<file path="src/rtl/link_pkg.sv">
// Shared constants and field layout for the board link transceiver.
// Optional feature macro: LINK_PARITY_EN (appends an even-parity bit to the bus).
package link_pkg;

  localparam int DEF_DATA_W        = 4;
  localparam int DEF_N_FLAGS       = 3;
  localparam int DEF_STABLE_CYCLES = 4;
  localparam int DEF_HB_PERIOD     = 1000;
  localparam int DEF_TIMEOUT       = 4000;

`ifdef LINK_PARITY_EN
  localparam int PARITY_BITS = 1;
`else
  localparam int PARITY_BITS = 0;
`endif

  typedef enum logic {
    LINK_DOWN = 1'b0,
    LINK_UP   = 1'b1
  } link_state_e;

  function automatic int link_w(input int data_w, input int n_flags);
    return data_w + n_flags + 1 + PARITY_BITS;
  endfunction

  function automatic int flags_lsb(input int data_w);
    return data_w;
  endfunction

  function automatic int hb_bit(input int data_w, input int n_flags);
    return data_w + n_flags;
  endfunction

  function automatic int parity_bit(input int data_w, input int n_flags);
    return data_w + n_flags + 1;
  endfunction

endpackage

</file>
<file path="src/rtl/board_link_xcvr_if.sv">
// Game-logic and pin-side signals of the board link transceiver.
// master: the transceiver itself; slave: the surrounding game logic / pins.
interface board_link_xcvr_if
  import link_pkg::*;
#(
  parameter int DATA_W  = DEF_DATA_W,
  parameter int N_FLAGS = DEF_N_FLAGS
);

  localparam int LINK_W = link_w(DATA_W, N_FLAGS);

  logic [DATA_W-1:0]  tx_data;
  logic [N_FLAGS-1:0] tx_flags;
  logic [LINK_W-1:0]  link_out;
  logic [LINK_W-1:0]  link_in;
  logic [DATA_W-1:0]  rx_data;
  logic [N_FLAGS-1:0] rx_flags;
  logic [N_FLAGS-1:0] rx_flag_rise;
  logic               rx_update;
  logic               link_up;
  logic               parity_err;

  modport master (
    input  tx_data, tx_flags, link_in,
    output link_out, rx_data, rx_flags, rx_flag_rise, rx_update, link_up, parity_err
  );

  modport slave (
    output tx_data, tx_flags, link_in,
    input  link_out, rx_data, rx_flags, rx_flag_rise, rx_update, link_up, parity_err
  );

endinterface

</file>
<file path="src/rtl/link_sync_filter.sv">
// Two-flop synchroniser on every incoming pin plus a stability counter.
// Bits set in IGNORE_MASK are synchronised but never restart the counter.
module link_sync_filter #(
  parameter int               WIDTH         = 8,
  parameter int               STABLE_CYCLES = 4,
  parameter logic [WIDTH-1:0] IGNORE_MASK   = '0
) (
  input  logic             clk,
  input  logic             rst,
  input  logic [WIDTH-1:0] async_in,
  output logic [WIDTH-1:0] stable_word,
  output logic             stable
);

  localparam int CNT_W = $clog2(STABLE_CYCLES + 1);
  localparam logic [CNT_W-1:0] CNT_MAX = CNT_W'(STABLE_CYCLES);

  logic [WIDTH-1:0] sync1_q, sync1_d;
  logic [WIDTH-1:0] sync2_q, sync2_d;
  logic [WIDTH-1:0] prev_q, prev_d;
  logic [CNT_W-1:0] stab_cnt_q, stab_cnt_d;

  // Synchroniser chain, previous-sample copy and stability counter.
  always_ff @(posedge clk or posedge rst) begin
    if (rst) begin
      sync1_q    <= '0;
      sync2_q    <= '0;
      prev_q     <= '0;
      stab_cnt_q <= '0;
    end else begin
      sync1_q    <= sync1_d;
      sync2_q    <= sync2_d;
      prev_q     <= prev_d;
      stab_cnt_q <= stab_cnt_d;
    end
  end

  // Restart the count on any filtered change, otherwise count up and saturate.
  always_comb begin
    sync1_d    = async_in;
    sync2_d    = sync1_q;
    prev_d     = sync2_q;
    stab_cnt_d = stab_cnt_q;
    if ((sync2_q & ~IGNORE_MASK) != (prev_q & ~IGNORE_MASK)) begin
      stab_cnt_d = '0;
    end else if (stab_cnt_q != CNT_MAX) begin
      stab_cnt_d = stab_cnt_q + CNT_W'(1);
    end
  end

  assign stable_word = sync2_q;
  assign stable      = (stab_cnt_d == CNT_MAX);

endmodule

</file>
<file path="src/rtl/board_link_xcvr.sv">
// Point-to-point board link transceiver: registered TX bus with heartbeat,
// filtered atomic RX commit with flag rise pulses, and a heartbeat watchdog.
// Optional feature macro: LINK_PARITY_EN (even parity over data, flags and hb).
module board_link_xcvr
  import link_pkg::*;
#(
  parameter int DATA_W        = DEF_DATA_W,
  parameter int N_FLAGS       = DEF_N_FLAGS,
  parameter int STABLE_CYCLES = DEF_STABLE_CYCLES,
  parameter int HB_PERIOD     = DEF_HB_PERIOD,
  parameter int TIMEOUT       = DEF_TIMEOUT
) (
  input logic               clk,
  input logic               rst,
  board_link_xcvr_if.master bus
);

  localparam int LINK_W    = link_w(DATA_W, N_FLAGS);
  localparam int FLAGS_LSB = flags_lsb(DATA_W);
  localparam int HB_BIT    = hb_bit(DATA_W, N_FLAGS);
  localparam int HB_CNT_W  = $clog2(HB_PERIOD);
  localparam int TO_CNT_W  = $clog2(TIMEOUT + 1);
  localparam logic [HB_CNT_W-1:0] HB_LAST = HB_CNT_W'(HB_PERIOD - 1);
  localparam logic [TO_CNT_W-1:0] TO_MAX  = TO_CNT_W'(TIMEOUT);
  localparam logic [LINK_W-1:0]   HB_MASK = LINK_W'(1) << HB_BIT;

  logic [HB_CNT_W-1:0] hb_cnt_q, hb_cnt_d;
  logic                hb_q, hb_d;
  logic [LINK_W-1:0]   link_out_q, link_out_d;
  logic                hb_prev_q, hb_prev_d;
  logic [TO_CNT_W-1:0] to_cnt_q, to_cnt_d;
  link_state_e         state_q, state_d;
  logic [DATA_W-1:0]   rx_data_q, rx_data_d;
  logic [N_FLAGS-1:0]  rx_flags_q, rx_flags_d;
  logic [N_FLAGS-1:0]  rx_flag_rise_q, rx_flag_rise_d;
  logic                rx_update_q, rx_update_d;
  logic                parity_err_q, parity_err_d;
  logic                perr_seen_q, perr_seen_d;

  logic [LINK_W-1:0]   stable_word;
  logic                word_stable;
  logic [DATA_W-1:0]   new_data;
  logic [N_FLAGS-1:0]  new_flags;
  logic                hb_toggle;
  logic                link_drop;
  logic                parity_bad;

  link_sync_filter #(
    .WIDTH         (LINK_W),
    .STABLE_CYCLES (STABLE_CYCLES),
    .IGNORE_MASK   (HB_MASK)
  ) u_sync_filter (
    .clk         (clk),
    .rst         (rst),
    .async_in    (bus.link_in),
    .stable_word (stable_word),
    .stable      (word_stable)
  );

  assign new_data  = stable_word[DATA_W-1:0];
  assign new_flags = stable_word[HB_BIT-1:FLAGS_LSB];
  assign hb_toggle = (stable_word[HB_BIT] != hb_prev_q);
  assign link_drop = (state_q == LINK_UP) && (state_d == LINK_DOWN);

`ifdef LINK_PARITY_EN
  assign parity_bad = ^stable_word;
`else
  assign parity_bad = 1'b0;
`endif

  // All state of the transceiver.
  always_ff @(posedge clk or posedge rst) begin
    if (rst) begin
      hb_cnt_q       <= '0;
      hb_q           <= 1'b0;
      link_out_q     <= '0;
      hb_prev_q      <= 1'b0;
      to_cnt_q       <= '0;
      state_q        <= LINK_DOWN;
      rx_data_q      <= '0;
      rx_flags_q     <= '0;
      rx_flag_rise_q <= '0;
      rx_update_q    <= 1'b0;
      parity_err_q   <= 1'b0;
      perr_seen_q    <= 1'b0;
    end else begin
      hb_cnt_q       <= hb_cnt_d;
      hb_q           <= hb_d;
      link_out_q     <= link_out_d;
      hb_prev_q      <= hb_prev_d;
      to_cnt_q       <= to_cnt_d;
      state_q        <= state_d;
      rx_data_q      <= rx_data_d;
      rx_flags_q     <= rx_flags_d;
      rx_flag_rise_q <= rx_flag_rise_d;
      rx_update_q    <= rx_update_d;
      parity_err_q   <= parity_err_d;
      perr_seen_q    <= perr_seen_d;
    end
  end

  // TX: heartbeat divider and the packed outgoing word.
  always_comb begin
    hb_cnt_d = hb_cnt_q + HB_CNT_W'(1);
    hb_d     = hb_q;
    if (hb_cnt_q == HB_LAST) begin
      hb_cnt_d = '0;
      hb_d     = ~hb_q;
    end
`ifdef LINK_PARITY_EN
    link_out_d = {^{hb_q, bus.tx_flags, bus.tx_data}, hb_q, bus.tx_flags, bus.tx_data};
`else
    link_out_d = {hb_q, bus.tx_flags, bus.tx_data};
`endif
  end

  // Watchdog: a peer heartbeat toggle wins over a timeout in the same cycle.
  always_comb begin
    hb_prev_d = stable_word[HB_BIT];
    state_d   = state_q;
    to_cnt_d  = to_cnt_q;
    if (hb_toggle) begin
      to_cnt_d = '0;
    end else if (to_cnt_q != TO_MAX) begin
      to_cnt_d = to_cnt_q + TO_CNT_W'(1);
    end
    if (hb_toggle) begin
      state_d = LINK_UP;
    end else if (to_cnt_d == TO_MAX) begin
      state_d = LINK_DOWN;
    end
  end

  // Commit: clear flags on link loss, otherwise accept a new stable word while up.
  always_comb begin
    rx_data_d      = rx_data_q;
    rx_flags_d     = rx_flags_q;
    rx_flag_rise_d = '0;
    rx_update_d    = 1'b0;
    parity_err_d   = 1'b0;
    perr_seen_d    = perr_seen_q & word_stable;
    if (link_drop) begin
      rx_flags_d = '0;
    end else if (word_stable && (state_q == LINK_UP)) begin
      if (parity_bad) begin
        parity_err_d = ~perr_seen_q;
        perr_seen_d  = 1'b1;
      end else if ((new_data != rx_data_q) || (new_flags != rx_flags_q)) begin
        rx_data_d      = new_data;
        rx_flags_d     = new_flags;
        rx_flag_rise_d = new_flags & ~rx_flags_q;
        rx_update_d    = 1'b1;
      end
    end
  end

  assign bus.link_out     = link_out_q;
  assign bus.rx_data      = rx_data_q;
  assign bus.rx_flags     = rx_flags_q;
  assign bus.rx_flag_rise = rx_flag_rise_q;
  assign bus.rx_update    = rx_update_q;
  assign bus.link_up      = (state_q == LINK_UP);
  assign bus.parity_err   = parity_err_q;

endmodule

</file>
<file path="src/flat_wrapper.sv">
// flat-port wrapper written by rule: the top's interface ports become plain ports
module board_link_xcvr_flat import link_pkg::*;
#(
  parameter int DATA_W        = DEF_DATA_W,
  parameter int N_FLAGS       = DEF_N_FLAGS,
  parameter int STABLE_CYCLES = DEF_STABLE_CYCLES,
  parameter int HB_PERIOD     = DEF_HB_PERIOD,
  parameter int TIMEOUT       = DEF_TIMEOUT
)
  (clk, rst, bus_tx_data, bus_tx_flags, bus_link_in, bus_link_out, bus_rx_data, bus_rx_flags, bus_rx_flag_rise, bus_rx_update, bus_link_up, bus_parity_err);
  board_link_xcvr_if #(.DATA_W(DATA_W), .N_FLAGS(N_FLAGS)) bus_i ();
  input logic clk;
  input logic rst;
  input wire logic [$bits(bus_i.tx_data)-1:0] bus_tx_data;
  input wire logic [$bits(bus_i.tx_flags)-1:0] bus_tx_flags;
  input wire logic [$bits(bus_i.link_in)-1:0] bus_link_in;
  output wire logic [$bits(bus_i.link_out)-1:0] bus_link_out;
  output wire logic [$bits(bus_i.rx_data)-1:0] bus_rx_data;
  output wire logic [$bits(bus_i.rx_flags)-1:0] bus_rx_flags;
  output wire logic [$bits(bus_i.rx_flag_rise)-1:0] bus_rx_flag_rise;
  output wire logic [$bits(bus_i.rx_update)-1:0] bus_rx_update;
  output wire logic [$bits(bus_i.link_up)-1:0] bus_link_up;
  output wire logic [$bits(bus_i.parity_err)-1:0] bus_parity_err;
  assign bus_i.tx_data = bus_tx_data;
  assign bus_i.tx_flags = bus_tx_flags;
  assign bus_i.link_in = bus_link_in;
  assign bus_link_out = bus_i.link_out;
  assign bus_rx_data = bus_i.rx_data;
  assign bus_rx_flags = bus_i.rx_flags;
  assign bus_rx_flag_rise = bus_i.rx_flag_rise;
  assign bus_rx_update = bus_i.rx_update;
  assign bus_link_up = bus_i.link_up;
  assign bus_parity_err = bus_i.parity_err;
  board_link_xcvr #(.DATA_W(DATA_W), .N_FLAGS(N_FLAGS), .STABLE_CYCLES(STABLE_CYCLES), .HB_PERIOD(HB_PERIOD), .TIMEOUT(TIMEOUT)) u_core (.clk(clk), .rst(rst), .bus(bus_i));
endmodule
</file>
<file path="config.mk">
export PLATFORM = ihp-sg13g2
export DESIGN_NAME = board_link_xcvr_flat
export DESIGN_NICKNAME = d
export VERILOG_FILES = /design/src/rtl/link_pkg.sv /design/src/rtl/board_link_xcvr_if.sv /design/src/rtl/link_sync_filter.sv /design/src/rtl/board_link_xcvr.sv /design/src/flat_wrapper.sv
export SDC_FILE = /design/constraint.sdc
export NUM_CORES = 1
export LEC_CHECK = 0
export BUFFER_PORTS_ARGS = -buffer_cell sg13g2_buf_4
export CORE_ASPECT_RATIO = 1.75
export CORE_MARGIN = 30
export CORE_UTILIZATION = 50
export CTS_CLUSTER_DIAMETER = 50
export DETAILED_ROUTE_END_ITERATION = 8
export GPL_ROUTABILITY_DRIVEN = 1
export PLACE_DENSITY = 0.73
export RECOVER_POWER = 100
export SYNTH_ARGS = -nofsm -noshare
export SYNTH_HDL_FRONTEND = slang
export SYNTH_SLANG_ARGS = --single-unit
</file>
<file path="constraint.sdc">
create_clock -name clk -period 2.5 [get_ports clk]
set_input_delay 0.25 -clock clk [delete_from_list [all_inputs] [get_ports clk]]
set_output_delay 0.25 -clock clk [all_outputs]
set_load 0.005 [all_outputs]
</file>
* After elaboration in Yosys (flattened, before gate mapping) *
Index checks and enable logic that the tools add are counted.

cells by class
  add/subtract/negate cells = 3
  $mul = 0
  div/mod/pow operators = 0
  magnitude comparators = 0
  equality and inequality tests = 9
  shifts and indexed selects = 0
  mux-type cells = 16
  bitwise operators = 5
  reductions and logical operators = 7

operators with widths
  kind                                            count
  two-way mux 12 bit                              2
  two-way mux 3 bit                               8
  adder 12 x 1 -> 12 bit (second input constant)  1
  == test 12 bit (second input constant)          1
  != test 12 bit (second input constant)          1
  adder 10 x 1 -> 10 bit (second input constant)  1
  == test 10 bit (second input constant)          1
  two-way mux 10 bit                              1
  != test 7 bit                                   1
  two-way mux 1 bit                               5
  != test 4 bit                                   1
  nonzero test 2 bit                              2
  adder 3 x 1 -> 3 bit (second input constant)    1
  AND 3 bit                                       1
  == test 3 bit (second input constant)           1
  != test 3 bit                                   1
  != test 3 bit (second input constant)           1
  inverter 1 bit                                  3
  inverter 3 bit                                  1
  AND reduction 3 bit                             1
  logical AND 1 bit                               2
  AND reduction 2 bit                             1
  logical OR 1 bit                                1
  != test 1 bit                                   1

word-level totals
  register bits = 70
  bits in latches = 0
  bits in writable memories = 0
  memory bits (read-only) = 0
  input bits = 17
  output and inout port bits = 21
  memories = 0

* Logic depth before layout (Yosys ltp) *
Gate-level depths: netlist (run 1).

  depth in word-level cells = 10
  gate-level depth with buffers = 8
  mapped depth without buffers = 6

* By module *
From an unflattened synthesis (run 1), not the netlist that was laid out.

second synthesis, totals
  cells, all modules = 207
  area total of the unflattened synthesis = 4911.5 um^2

modules (own cells, without submodules)
  module            instances  cells an instance  area each (um^2)  sequential area each (um^2)
  board_link_xcvr   1          160                3392.9            2155.5
  link_sync_filter  1          47                 1518.6            1273.7

* Worst setup path after synthesis (run 1) *
No wires, ideal clock.

  path type = reg-to-reg
  start point = register u_core.u_sync_filter.sync2_q[4] (netlist: u_core.u_sync_filter.stable_word[4])
  end point = register u_core.rx_data_q[0] (netlist: u_core.bus.rx_data[0])
  setup time = 0.118 ns
  arrival time = 1.183 ns
  required time = 2.382 ns
  slack = 1.199 ns
  cell stages (with the launch flop) = 9
  buffers on the path = 2
  path through = dfrbpq_1 -> xor2_1 -> nor4_1 -> nand4_1 -> or2_1 -> buf_4 -> or2_1 -> buf_4 -> mux2_1

on the way
  longest elaborated chain between the ends = 5
  elaborated cells on any way between the ends = 7
  classes of those cells = eq/ne (3); mux (1); reduce/logical (3)

RTL lines
  item                                      line                    text
  start, declared                           link_sync_filter.sv:19  logic [WIDTH-1:0] sync2_q, sync2_d;
  start signal, assigned                    link_sync_filter.sv:32  sync2_q <= sync2_d;
  != test 7 bit                             link_sync_filter.sv:44  if ((sync2_q & ~IGNORE_MASK) != (prev_q & ~IGNORE_MASK)) begin
  two-way mux 3 bit                         link_sync_filter.sv:44
  == test 3 bit                             link_sync_filter.sv:52  assign stable = (stab_cnt_d == CNT_MAX);
  logical AND 1 bit                         board_link_xcvr.sv:144  end else if (word_stable && (state_q == LINK_UP)) begin
  AND reduction 3 bit (no source line) (*)  -
  end signal, assigned                      board_link_xcvr.sv:93   rx_data_q <= rx_data_d;
  end, declared                             board_link_xcvr.sv:33   logic [DATA_W-1:0] rx_data_q, rx_data_d;

Mark *: on every way between the ends. The rest lies on a longest branch, timed or not.
A chain may end at the register's enable or synchronous reset.

* Final worst setup path (run 1) *
  start point = register u_core.u_sync_filter.sync2_q[4] (netlist: u_core.u_sync_filter.stable_word[4])
  end point = register u_core.rx_data_q[2] (netlist: u_core.bus.rx_data[2])

The elaborated chain is that of the path after synthesis.

==> results of run 1 <==
[repair_timing]
| action | CTS | global route |
|---|---|---|
| hold buffers | 7 | 8 |
| setup buffers | 0 | 0 |
| hold endpoints to repair | 7 | 8 |
[cells in the mapped netlist (all sizes together)]
cell type | number | area, sq um
dfrbpq | 70 | 3430
xor2 | 24 | 348
nor2 | 22 | 160
nand2 | 15 | 109
xnor2 | 12 | 174
nand3 | 9 | 81.6
inv | 8 | 43.5
nor3 | 8 | 72.6
nand2b | 6 | 54.4
buf | 5 | 58.1
mux2 | 5 | 90.7
o21ai | 5 | 45.4
or2 | 5 | 45.4
a22oi | 4 | 43.4
nor4 | 4 | 43.5
nand4 | 3 | 32.7
a21oi | 2 | 18.1
and3 | 2 | 25.4
and4 | 2 | 29.0
nand3b | 2 | 25.4
or4 | 2 | 29.0
a21o | 1 | 12.7
and2 | 1 | 9.07
tielo | 1 | 7.26
[cell usage in the layout, fill, tap and decap left out, drive strengths merged, types with 2 or more instances in the layout]
master / n
dfrbpq: 70
dlygate4sd2: 35
buf: 29
xor2: 24
nor2: 22
inv: 18
nand2: 15
dlygate4sd3: 15
xnor2: 12
nand3: 9
nor3: 8
nand2b: 6
mux2: 5
o21ai: 5
or2: 5
nor4: 4
a22oi: 4
nand4: 3
and3: 2
or4: 2
nand3b: 2
a21oi: 2
and4: 2
[power breakdown]
part / switching (mW) / total [mW] / internal [mW]
sequential: 0.0143 / 1.54 / 1.52
combinational: 0.0313 / 0.0715 / 0.0402
clock: 0.296 / 0.789 / 0.493
[per-layer routing]
layer,vias up,part of all wire
Metal1,938,-
Metal2,745,0.64
Metal3,13,0.36
Metal4,0,0.0059
Metal5,-,0
[registers in the layout, summed over array words and instances (netlist names)]
| name | flops |
|---|---|
| u_core.to_cnt_q | 12 |
| u_core.hb_cnt_q | 10 |
| u_core.bus.link_out | 8 |
| u_core.u_sync_filter.stable_word | 8 |
| u_core.u_sync_filter.sync1_q | 8 |
| u_core.u_sync_filter.prev_q | 7 |
| u_core.bus.rx_data | 4 |
| u_core.bus.rx_flag_rise | 3 |
| u_core.bus.rx_flags | 3 |
| u_core.u_sync_filter.stab_cnt_q | 3 |
| u_core.bus.link_up | 1 |
| u_core.bus.rx_update | 1 |
| u_core.hb_prev_q | 1 |
| u_core.hb_q | 1 |
[worst paths after layout]
path | endpoint | slack [ns] | cells past startpoint | startpoint
max | u_core.bus.rx_data[2] | 0.98 | 6 | u_core.u_sync_filter.stable_word[4]
min | u_core.u_sync_filter.stable_word[1] | 0.19 | 0 | u_core.u_sync_filter.sync1_q[1]
max reg2reg | u_core.bus.rx_data[2] | 0.98 | 6 | u_core.u_sync_filter.stable_word[4]
min reg2reg | u_core.u_sync_filter.stable_word[1] | 0.19 | 0 | u_core.u_sync_filter.sync1_q[1]
max in group asynchronous | u_core.u_sync_filter.stab_cnt_q[2] | 1.48 | 5 | rst
min in group asynchronous | u_core.u_sync_filter.sync1_q[4] | 0.39 | 2 | rst
[cells by family after synthesis]
group / share of synthesized area
AND/OR/NAND/NOR: 0.144
flip-flops: 0.688
XOR/XNOR: 0.105
AO/OA/AOI/OAI: 0.0240
buffers and inverters: 0.0204
other: 0.00146
multiplexers: 0.0182
[per-stage QoR]
| stage | worst slack, ns | area (sq um) | utilization | instances | power (mW) |
|---|---|---|---|---|---|
| final | 0.977 | 6220 | 0.646 | 302 | 2.40 |
| after global routing | 0.896 | 6220 | 0.646 | 302 | 2.47 |
| after CTS | 0.994 | 6090 | 0.633 | 294 | 2.41 |
| after detailed placement | 1.00 | 5530 | 0.575 | 260 | 1.61 |
| after global placement | 1.05 | 5530 | 0.575 | 260 | 1.61 |
| after floorplan | 0.821 | 4990 | - | 218 | 1.58 |
[final cells by class]
| type | count | area share |
|---|---|---|
| inverter | 8 | 0.00701 |
| clock buffer | 17 | 0.0630 |
| sequential | 70 | 0.552 |
| timing repair buffer | 62 | 0.135 |
| clock inverter | 10 | 0.00876 |
| multi-input combinational | 134 | 0.233 |
| tie | 1 | 0.00117 |
==> impl_results.html, run 1 <==
<table>
<tr><th>Metric</th><th>Value</th></tr>
<tr><th colspan="2">Pwr</th></tr>
<tr><td>IR Drop Worst-Case VDD</td><td>4.28 mV</td></tr>
<tr><td>Static Leakage</td><td>between 200 and 300 nW</td></tr>
<tr><td>Power density cells</td><td>386 mW/mm^2</td></tr>
<tr><th colspan="2">Die</th></tr>
<tr><td>Boundary pin count</td><td>38</td></tr>
<tr><td>Full die area</td><td>0.0260 sq mm</td></tr>
<tr><td>Die height</td><td>192 microns</td></tr>
<tr><td>Number of tapcells</td><td>0</td></tr>
<tr><td>Starting density of the core</td><td>0.518</td></tr>
<tr><td>Area of the core</td><td>0.00962 sq mm</td></tr>
<tr><td>Die extent in x</td><td>136 microns</td></tr>
<tr><td>Site row count</td><td>34</td></tr>
<tr><th colspan="2">CTS</th></tr>
<tr><td>Buffer cell driving the clock tree root</td><td>buf_4</td></tr>
<tr><td>TritonCTS clock tree</td><td>built</td></tr>
<tr><td>Source-to-sink clock delay at the later pin of the worst-skew pair</td><td>between 0.3 and 0.4 ns</td></tr>
<tr><td>Level count of the clock H-tree</td><td>4</td></tr>
<tr><td>Inserted Clock Buffers</td><td>17</td></tr>
<tr><td>Cts repair resizes</td><td>0</td></tr>
<tr><td>Clock-pin slew on the worst setup and hold paths</td><td>around 0.03 ns</td></tr>
<tr><td>Number of sinks driven by the clock tree</td><td>70</td></tr>
<tr><td>Maximum number of buffers from clock root to sink</td><td>2</td></tr>
<tr><th colspan="2">Place</th></tr>
<tr><td>Detailed-placement wirelength estimate</td><td>5.43 mm</td></tr>
<tr><td>Routability congestion estimate from global placement</td><td>0.490</td></tr>
<tr><td>Number of buffers added on ports</td><td>36</td></tr>
<tr><th colspan="2">Drt</th></tr>
<tr><td>DR DRC count</td><td>0</td></tr>
<tr><td>Iteration-0 DRC count of the detailed router</td><td>69</td></tr>
<tr><td>Routed vias</td><td>1,696</td></tr>
<tr><td>Metal4 layer wire length in the routed design</td><td>44 microns</td></tr>
<tr><td>Number of iterations in the first detailed-routing pass</td><td>4</td></tr>
<tr><td>Metal3 wirelength from detailed routing</td><td>2.67 mm</td></tr>
<tr><td>Routed wire length per instance</td><td>between 20 and 25 microns</td></tr>
<tr><td>Remaining antenna violation count</td><td>0</td></tr>
<tr><td>Final routed wirelength across all metal layers</td><td>about 7.5 mm</td></tr>
<tr><td>Via-to-Cell Ratio</td><td>5.62</td></tr>
<tr><td>Wire length on Metal2</td><td>4.75 mm</td></tr>
<tr><th colspan="2">Worst setup path</th></tr>
<tr><td>Required time of the critical path</td><td>around 2.7 ns</td></tr>
<tr><td>Longest individual stage delay on the worst path</td><td>0.30 ns</td></tr>
<tr><td>CP bufs+invs</td><td>0</td></tr>
<tr><td>Critical path launch point type</td><td>flop</td></tr>
<tr><td>Type of destination of the critical path</td><td>flop</td></tr>
<tr><td>Critical setup path kind</td><td>flop to flop</td></tr>
<tr><td>Cell chain of the critical path</td><td>xor2_1, nor4_1, nand4_1, or2_1, or2_1, mux2_1</td></tr>
<tr><td>Worst-path maximum fanout</td><td>8</td></tr>
<tr><td>Arrival time at the worst endpoint</td><td>about 1.7 ns</td></tr>
<tr><td>Most common cell on crit path</td><td>or2_1</td></tr>
<tr><td>Crit path max-delay cell type</td><td>nand4_1</td></tr>
<tr><td>Worst path top cell family by delay</td><td>simple AND/OR/NAND/NOR gates</td></tr>
<tr><th colspan="2">STA</th></tr>
<tr><td>Slew headroom</td><td>0.819</td></tr>
<tr><td>Min cycle time layout</td><td>about 1.5 ns</td></tr>
<tr><td>Least-Margin Pin Slew</td><td>0.455 ns</td></tr>
<tr><td>Top achievable clock speed</td><td>657 MHz</td></tr>
<tr><td>Fin Setup TNS</td><td>0 ns</td></tr>
<tr><td>Unrepaired setup endpoints after global routing</td><td>false</td></tr>
<tr><td>Number of endpoints with negative hold slack in the final report</td><td>0</td></tr>
<tr><td>Min Hold Slack</td><td>0.192 ns</td></tr>
<tr><td>Max-fanout violation count</td><td>1</td></tr>
<tr><td>Count of pins over their slew limit</td><td>0</td></tr>
<tr><td># setup viols final</td><td>0</td></tr>
<tr><td>Setup clock skew after layout</td><td>0.00294 ns</td></tr>
<tr><td>Post-route fraction of the period consumed by the critical path</td><td>0.609</td></tr>
<tr><th colspan="2">Global route</th></tr>
<tr><td>Via count of the first global-routing pass</td><td>1,754</td></tr>
<tr><td>Global routing Metal4 resource utilization</td><td>0</td></tr>
<tr><td>Remaining global-route overflow</td><td>0</td></tr>
<tr><td>Initial antenna violation count</td><td>0</td></tr>
<tr><td>GR Metal3 Demand/Resource</td><td>0.0547</td></tr>
<tr><td>Global Route Metal2 Usage</td><td>0.117</td></tr>
<tr><td>Global-route wire length before repair</td><td>~11 mm</td></tr>
<tr><td>Maximum number of pins on one net before global-route repair</td><td>17</td></tr>
<tr><td>Most heavily used metal layer in global routing</td><td>Metal2</td></tr>
<tr><td>Global-route total usage across every layer</td><td>0.0412</td></tr>
<tr><th colspan="2">Min path</th></tr>
<tr><td>Class of the most critical hold timing path</td><td>flop to flop</td></tr>
<tr><th colspan="2">Finish</th></tr>
<tr><td>FILL cells</td><td>459</td></tr>
<tr><td>Number of antenna diodes</td><td>0</td></tr>
<tr><td>Area of all sequential standard cells</td><td>0.00343 sq mm</td></tr>
<tr><td>Nets@finish</td><td>around 310</td></tr>
<tr><td>Area growth from synthesis to layout</td><td>24.6%</td></tr>
<tr><td>Area occupied by multi-input gates</td><td>0.00145 sq mm</td></tr>
<tr><td>Fraction of layout cells with a size suffix above 1</td><td>0.0563</td></tr>
<tr><th colspan="2">Logic synthesis</th></tr>
<tr><td>Sequential cell area fraction in the yosys report</td><td>0.688</td></tr>
<tr><td>Mean cell area of the mapped netlist</td><td>22.9 sq um</td></tr>
<tr><td>Number of nets produced by synthesis</td><td>~240</td></tr>
<tr><td>Syn Std Cell Area</td><td>between 0.004 and 0.005 sq mm</td></tr>
<tr><td>Post-synthesis instance total</td><td>roughly 220</td></tr>
<tr><td>Yosys Warn Count</td><td>1</td></tr>
<tr><td>Flip-flop and latch count after synthesis</td><td>70</td></tr>
<tr><td>Count of distinct cell types in the synthesized netlist</td><td>25</td></tr>
<tr><th colspan="2">Outcome</th></tr>
<tr><td>Violated checks</td><td>max-fanout violations</td></tr>
<tr><td>Status</td><td>finished with violations</td></tr>
<tr><th colspan="2">Run</th></tr>
<tr><td>Number of violations of the max-capacitance limit</td><td>0</td></tr>
</table>
Power figures use the tool's default switching activity.
==> run 2: changes to the inputs <==
Clock period 2.5 ns to 1.58 ns, I/O delays scaled along.
==> run 2 against run 1 <==
  * Core utilization up 0.68 points
  * The flow still finishes with violations (max-fanout violations)
  * Fmax increased by 3.2%
  * Clock skew rose by 0.0011 ns
==> impl_results.html, run 2 (same netlist as run 1, synthesis figures left out) <==
<table>
<tr><th>Metric</th><th>Value</th></tr>
<tr><th colspan="2">STA</th></tr>
<tr><td>Top achievable clock speed</td><td>678 MHz (+3.2%)</td></tr>
<tr><td># setup viols final</td><td>0 (unchanged)</td></tr>
<tr><td>Unrepaired setup endpoints after global routing</td><td>false</td></tr>
<tr><td>Post-route fraction of the period consumed by the critical path</td><td>0.934 (+0.325)</td></tr>
<tr><td>Least-Margin Pin Slew</td><td>0.431 ns (-0.0239 ns)</td></tr>
<tr><td>Slew headroom</td><td>0.828 (+0.00951)</td></tr>
<tr><td>Worst path setup slack after routing</td><td>0.104 ns (-0.873 ns)</td></tr>
<tr><td>Max-fanout violation count</td><td>1 (unchanged)</td></tr>
<tr><td>Setup clock skew after layout</td><td>0.00401 ns (+0.00107 ns)</td></tr>
<tr><td>Number of endpoints with negative hold slack in the final report</td><td>0 (unchanged)</td></tr>
<tr><td>Min cycle time layout</td><td>1.48 ns (-0.0470 ns)</td></tr>
<tr><td>Fin Setup TNS</td><td>0 ns (unchanged)</td></tr>
<tr><td>Count of pins over their slew limit</td><td>0 (unchanged)</td></tr>
<tr><th colspan="2">Drt</th></tr>
<tr><td>DR DRC count</td><td>0 (unchanged)</td></tr>
<tr><td>Final routed wirelength across all metal layers</td><td>7.38 mm (-1.1%)</td></tr>
<tr><td>Routed wire length per instance</td><td>23.8 microns (-3.7%)</td></tr>
<tr><td>Remaining antenna violation count</td><td>0 (unchanged)</td></tr>
<tr><td>Iteration-0 DRC count of the detailed router</td><td>42 (-39%)</td></tr>
<tr><td>Via-to-Cell Ratio</td><td>5.46 (-2.7%)</td></tr>
<tr><td>Routed vias</td><td>1,694 (-0.12%)</td></tr>
<tr><td>Number of iterations in the first detailed-routing pass</td><td>4 (unchanged)</td></tr>
<tr><th colspan="2">Place</th></tr>
<tr><td>Worst setup slack before clock tree synthesis</td><td>0.144 ns (-0.860 ns)</td></tr>
<tr><td>Routability congestion estimate from global placement</td><td>0.490 (about the same)</td></tr>
<tr><td>Detailed-placement wirelength estimate</td><td>5.52 mm (+1.7%)</td></tr>
<tr><td>Number of buffers added on ports</td><td>36 (unchanged)</td></tr>
<tr><th colspan="2">Die</th></tr>
<tr><td>Die height</td><td>192 microns (unchanged)</td></tr>
<tr><td>Area of the core</td><td>0.00962 sq mm (unchanged)</td></tr>
<tr><td>Starting density of the core</td><td>0.518 (unchanged)</td></tr>
<tr><td>Number of tapcells</td><td>0 (unchanged)</td></tr>
<tr><td>Die extent in x</td><td>136 microns (unchanged)</td></tr>
<tr><td>Boundary pin count</td><td>38 (unchanged)</td></tr>
<tr><td>Site row count</td><td>34 (unchanged)</td></tr>
<tr><td>Full die area</td><td>0.0260 sq mm (unchanged)</td></tr>
<tr><th colspan="2">Worst setup path</th></tr>
<tr><td>Type of destination of the critical path</td><td>flop</td></tr>
<tr><td>Crit path max-delay cell type</td><td>dfrbpq_1</td></tr>
<tr><td>Arrival time at the worst endpoint</td><td>1.69 ns (-0.04 ns)</td></tr>
<tr><td>Longest individual stage delay on the worst path</td><td>0.23 ns (-0.07 ns)</td></tr>
<tr><td>Critical path launch point type</td><td>flop</td></tr>
<tr><td>Worst-path maximum fanout</td><td>8 (unchanged)</td></tr>
<tr><td>CP bufs+invs</td><td>0 (unchanged)</td></tr>
<tr><td>Worst path top cell family by delay</td><td>simple AND/OR/NAND/NOR gates</td></tr>
<tr><td>Required time of the critical path</td><td>1.79 ns (-0.92 ns)</td></tr>
<tr><td>Critical setup path kind</td><td>flop to flop</td></tr>
<tr><td>Cell chain of the critical path</td><td>nand4_1, or4_1, o21ai_1, and4_1, or2_1, mux2_1</td></tr>
<tr><th colspan="2">CTS</th></tr>
<tr><td>Post-CTS Repair Setup Buffers</td><td>0 (unchanged)</td></tr>
<tr><td>Source-to-sink clock delay at the later pin of the worst-skew pair</td><td>0.33 ns (about the same)</td></tr>
<tr><td>Buffer cell driving the clock tree root</td><td>buf_4</td></tr>
<tr><td>Cts repair resizes</td><td>0 (unchanged)</td></tr>
<tr><td>Inserted Clock Buffers</td><td>17 (unchanged)</td></tr>
<tr><td>Hold_buf cts</td><td>15 (+8)</td></tr>
<tr><td>TritonCTS clock tree</td><td>built</td></tr>
<tr><td>Clock-pin slew on the worst setup and hold paths</td><td>0.03 ns (about the same)</td></tr>
<tr><td>Number of sinks driven by the clock tree</td><td>70 (unchanged)</td></tr>
<tr><td>Level count of the clock H-tree</td><td>4 (unchanged)</td></tr>
<tr><td>Maximum number of buffers from clock root to sink</td><td>2 (unchanged)</td></tr>
<tr><th colspan="2">Run</th></tr>
<tr><td>Number of violations of the max-capacitance limit</td><td>0 (unchanged)</td></tr>
<tr><th colspan="2">Min path</th></tr>
<tr><td>Class of the most critical hold timing path</td><td>flop to flop</td></tr>
<tr><th colspan="2">Finish</th></tr>
<tr><td>Most common cell after layout, fill and taps aside</td><td>dfrbpq_1</td></tr>
<tr><td>Max FFs per register</td><td>12 (unchanged)</td></tr>
<tr><td>Number of antenna diodes</td><td>0 (unchanged)</td></tr>
<tr><td>Leading registers by flop count</td><td>u_core.to_cnt_q x12, u_core.hb_cnt_q x10</td></tr>
<tr><td>Fraction of layout cells with a size suffix above 1</td><td>0.0548 (-0.00145)</td></tr>
<tr><td>Largest register by flop count</td><td>u_core.to_cnt_q</td></tr>
<tr><td>Commonest non-fill, non-tap cells in the layout</td><td>70 x dfrbpq_1, 36 x dlygate4sd2_1, 24 x xor2_1</td></tr>
<tr><td>Nets@finish</td><td>319 (+2.6%)</td></tr>
<tr><td>Area growth from synthesis to layout</td><td>25.9%</td></tr>
<tr><th colspan="2">Global route</th></tr>
<tr><td>Via count of the first global-routing pass</td><td>1,792 (+2.2%)</td></tr>
<tr><td>Global-route wire length before repair</td><td>11.5 mm (+1.1%)</td></tr>
<tr><td>Initial antenna violation count</td><td>0 (unchanged)</td></tr>
<tr><td>Maximum number of pins on one net before global-route repair</td><td>17 (unchanged)</td></tr>
<tr><td>Global-route total usage across every layer</td><td>0.0422 (+0.000974)</td></tr>
<tr><td>Remaining global-route overflow</td><td>0 (unchanged)</td></tr>
<tr><th colspan="2">Pwr</th></tr>
<tr><td>Static Leakage</td><td>246 nW (-1.5%)</td></tr>
<tr><td>Switching component of the power</td><td>539 uW (+58%)</td></tr>
<tr><td>Share of power burned in registers</td><td>0.641 (about the same)</td></tr>
<tr><td>IR Drop Worst-Case VDD</td><td>3.57 mV (-17%)</td></tr>
<tr><td>Pint</td><td>3.26 mW (+58%)</td></tr>
<tr><td>Fraction of power consumed by combinational cells</td><td>0.030 (about the same)</td></tr>
<tr><td>Switching share of total power</td><td>0.142 (-0.000399)</td></tr>
<tr><td>Power density cells</td><td>604 mW/mm^2 (+57%)</td></tr>
<tr><td>Clock network power share</td><td>0.329 (about the same)</td></tr>
<tr><th colspan="2">Outcome</th></tr>
<tr><td>Violated checks</td><td>max-fanout violations</td></tr>
<tr><td>Status</td><td>finished with violations</td></tr>
</table>
## run 2: worst reg2reg max path, stage delays in order (launching register included)
cell	delay [ns]
dfrbpq_1	0.23
nand4_1	0.17
or4_1	0.22
o21ai_1	0.10
and4_1	0.23
or2_1	0.21
mux2_1	0.20
## run 2: path summary, 6_finish.rpt
| kind | cells after the start | start | slack [ns] | endpoint |
|---|---|---|---|---|
| setup / recovery | 6 | u_core.to_cnt_q[8] | 0.10 | u_core.bus.rx_data[0] |
| hold / removal | 0 | u_core.u_sync_filter.sync1_q[1] | 0.19 | u_core.u_sync_filter.stable_word[1] |
| setup reg to reg | 6 | u_core.to_cnt_q[8] | 0.10 | u_core.bus.rx_data[0] |
| hold reg to reg | 0 | u_core.u_sync_filter.sync1_q[1] | 0.19 | u_core.u_sync_filter.stable_word[1] |
| max in group asynchronous | 4 | rst | 0.79 | u_core.bus.link_out[4] |
| min in group asynchronous | 2 | rst | 0.29 | u_core.u_sync_filter.sync1_q[6] |
## run 2: metrics by stage
stage | cell area, sq um | power (mW) | instances | hold slack, ns | utilization
6_report | 6280 | 3.80 | 310 | 0.194 | 0.653
3_3_place_gp | 5590 | 2.55 | 268 | 0.185 | 0.581
5_1_grt | 6280 | 3.93 | 310 | 0.199 | 0.653
4_1_cts | 6280 | 3.84 | 310 | 0.0683 | 0.653
3_5_place_dp | 5590 | 2.55 | 268 | 0.185 | 0.581
2_1_floorplan | 4990 | 2.50 | 218 | 0.184 | -
## run 2: layer usage
metal | vias up | wire length (microns) | track usage
Metal2 | 725 | 4710 | 0.125
Metal3 | 18 | 2630 | 0.0517
Metal1 | 951 | - | -
Metal5 | - | 0 | 0
Metal4 | 0 | 41 | 0
## run 2: layout make-up
cell class / instances / area (sq um)
sequential: 70 / 3430
multi-input combinational: 134 / 1450
clock inverter: 10 / 54.4
fill: 459 / 3340
inverter: 8 / 43.5
clock buffer: 17 / 392
tie: 1 / 7.26
timing repair buffer: 70 / 905
## run 2: power by group through the flow
stage	registers (mW)	clock network (mW)	logic (mW)
after global placement	2.45	0	0.0985
final	2.43	1.25	0.115
after detailed placement	2.45	0	0.0996
after CTS	2.43	1.28	0.124
after floorplan	2.45	0	0.0485
after global routing	2.43	1.36	0.127
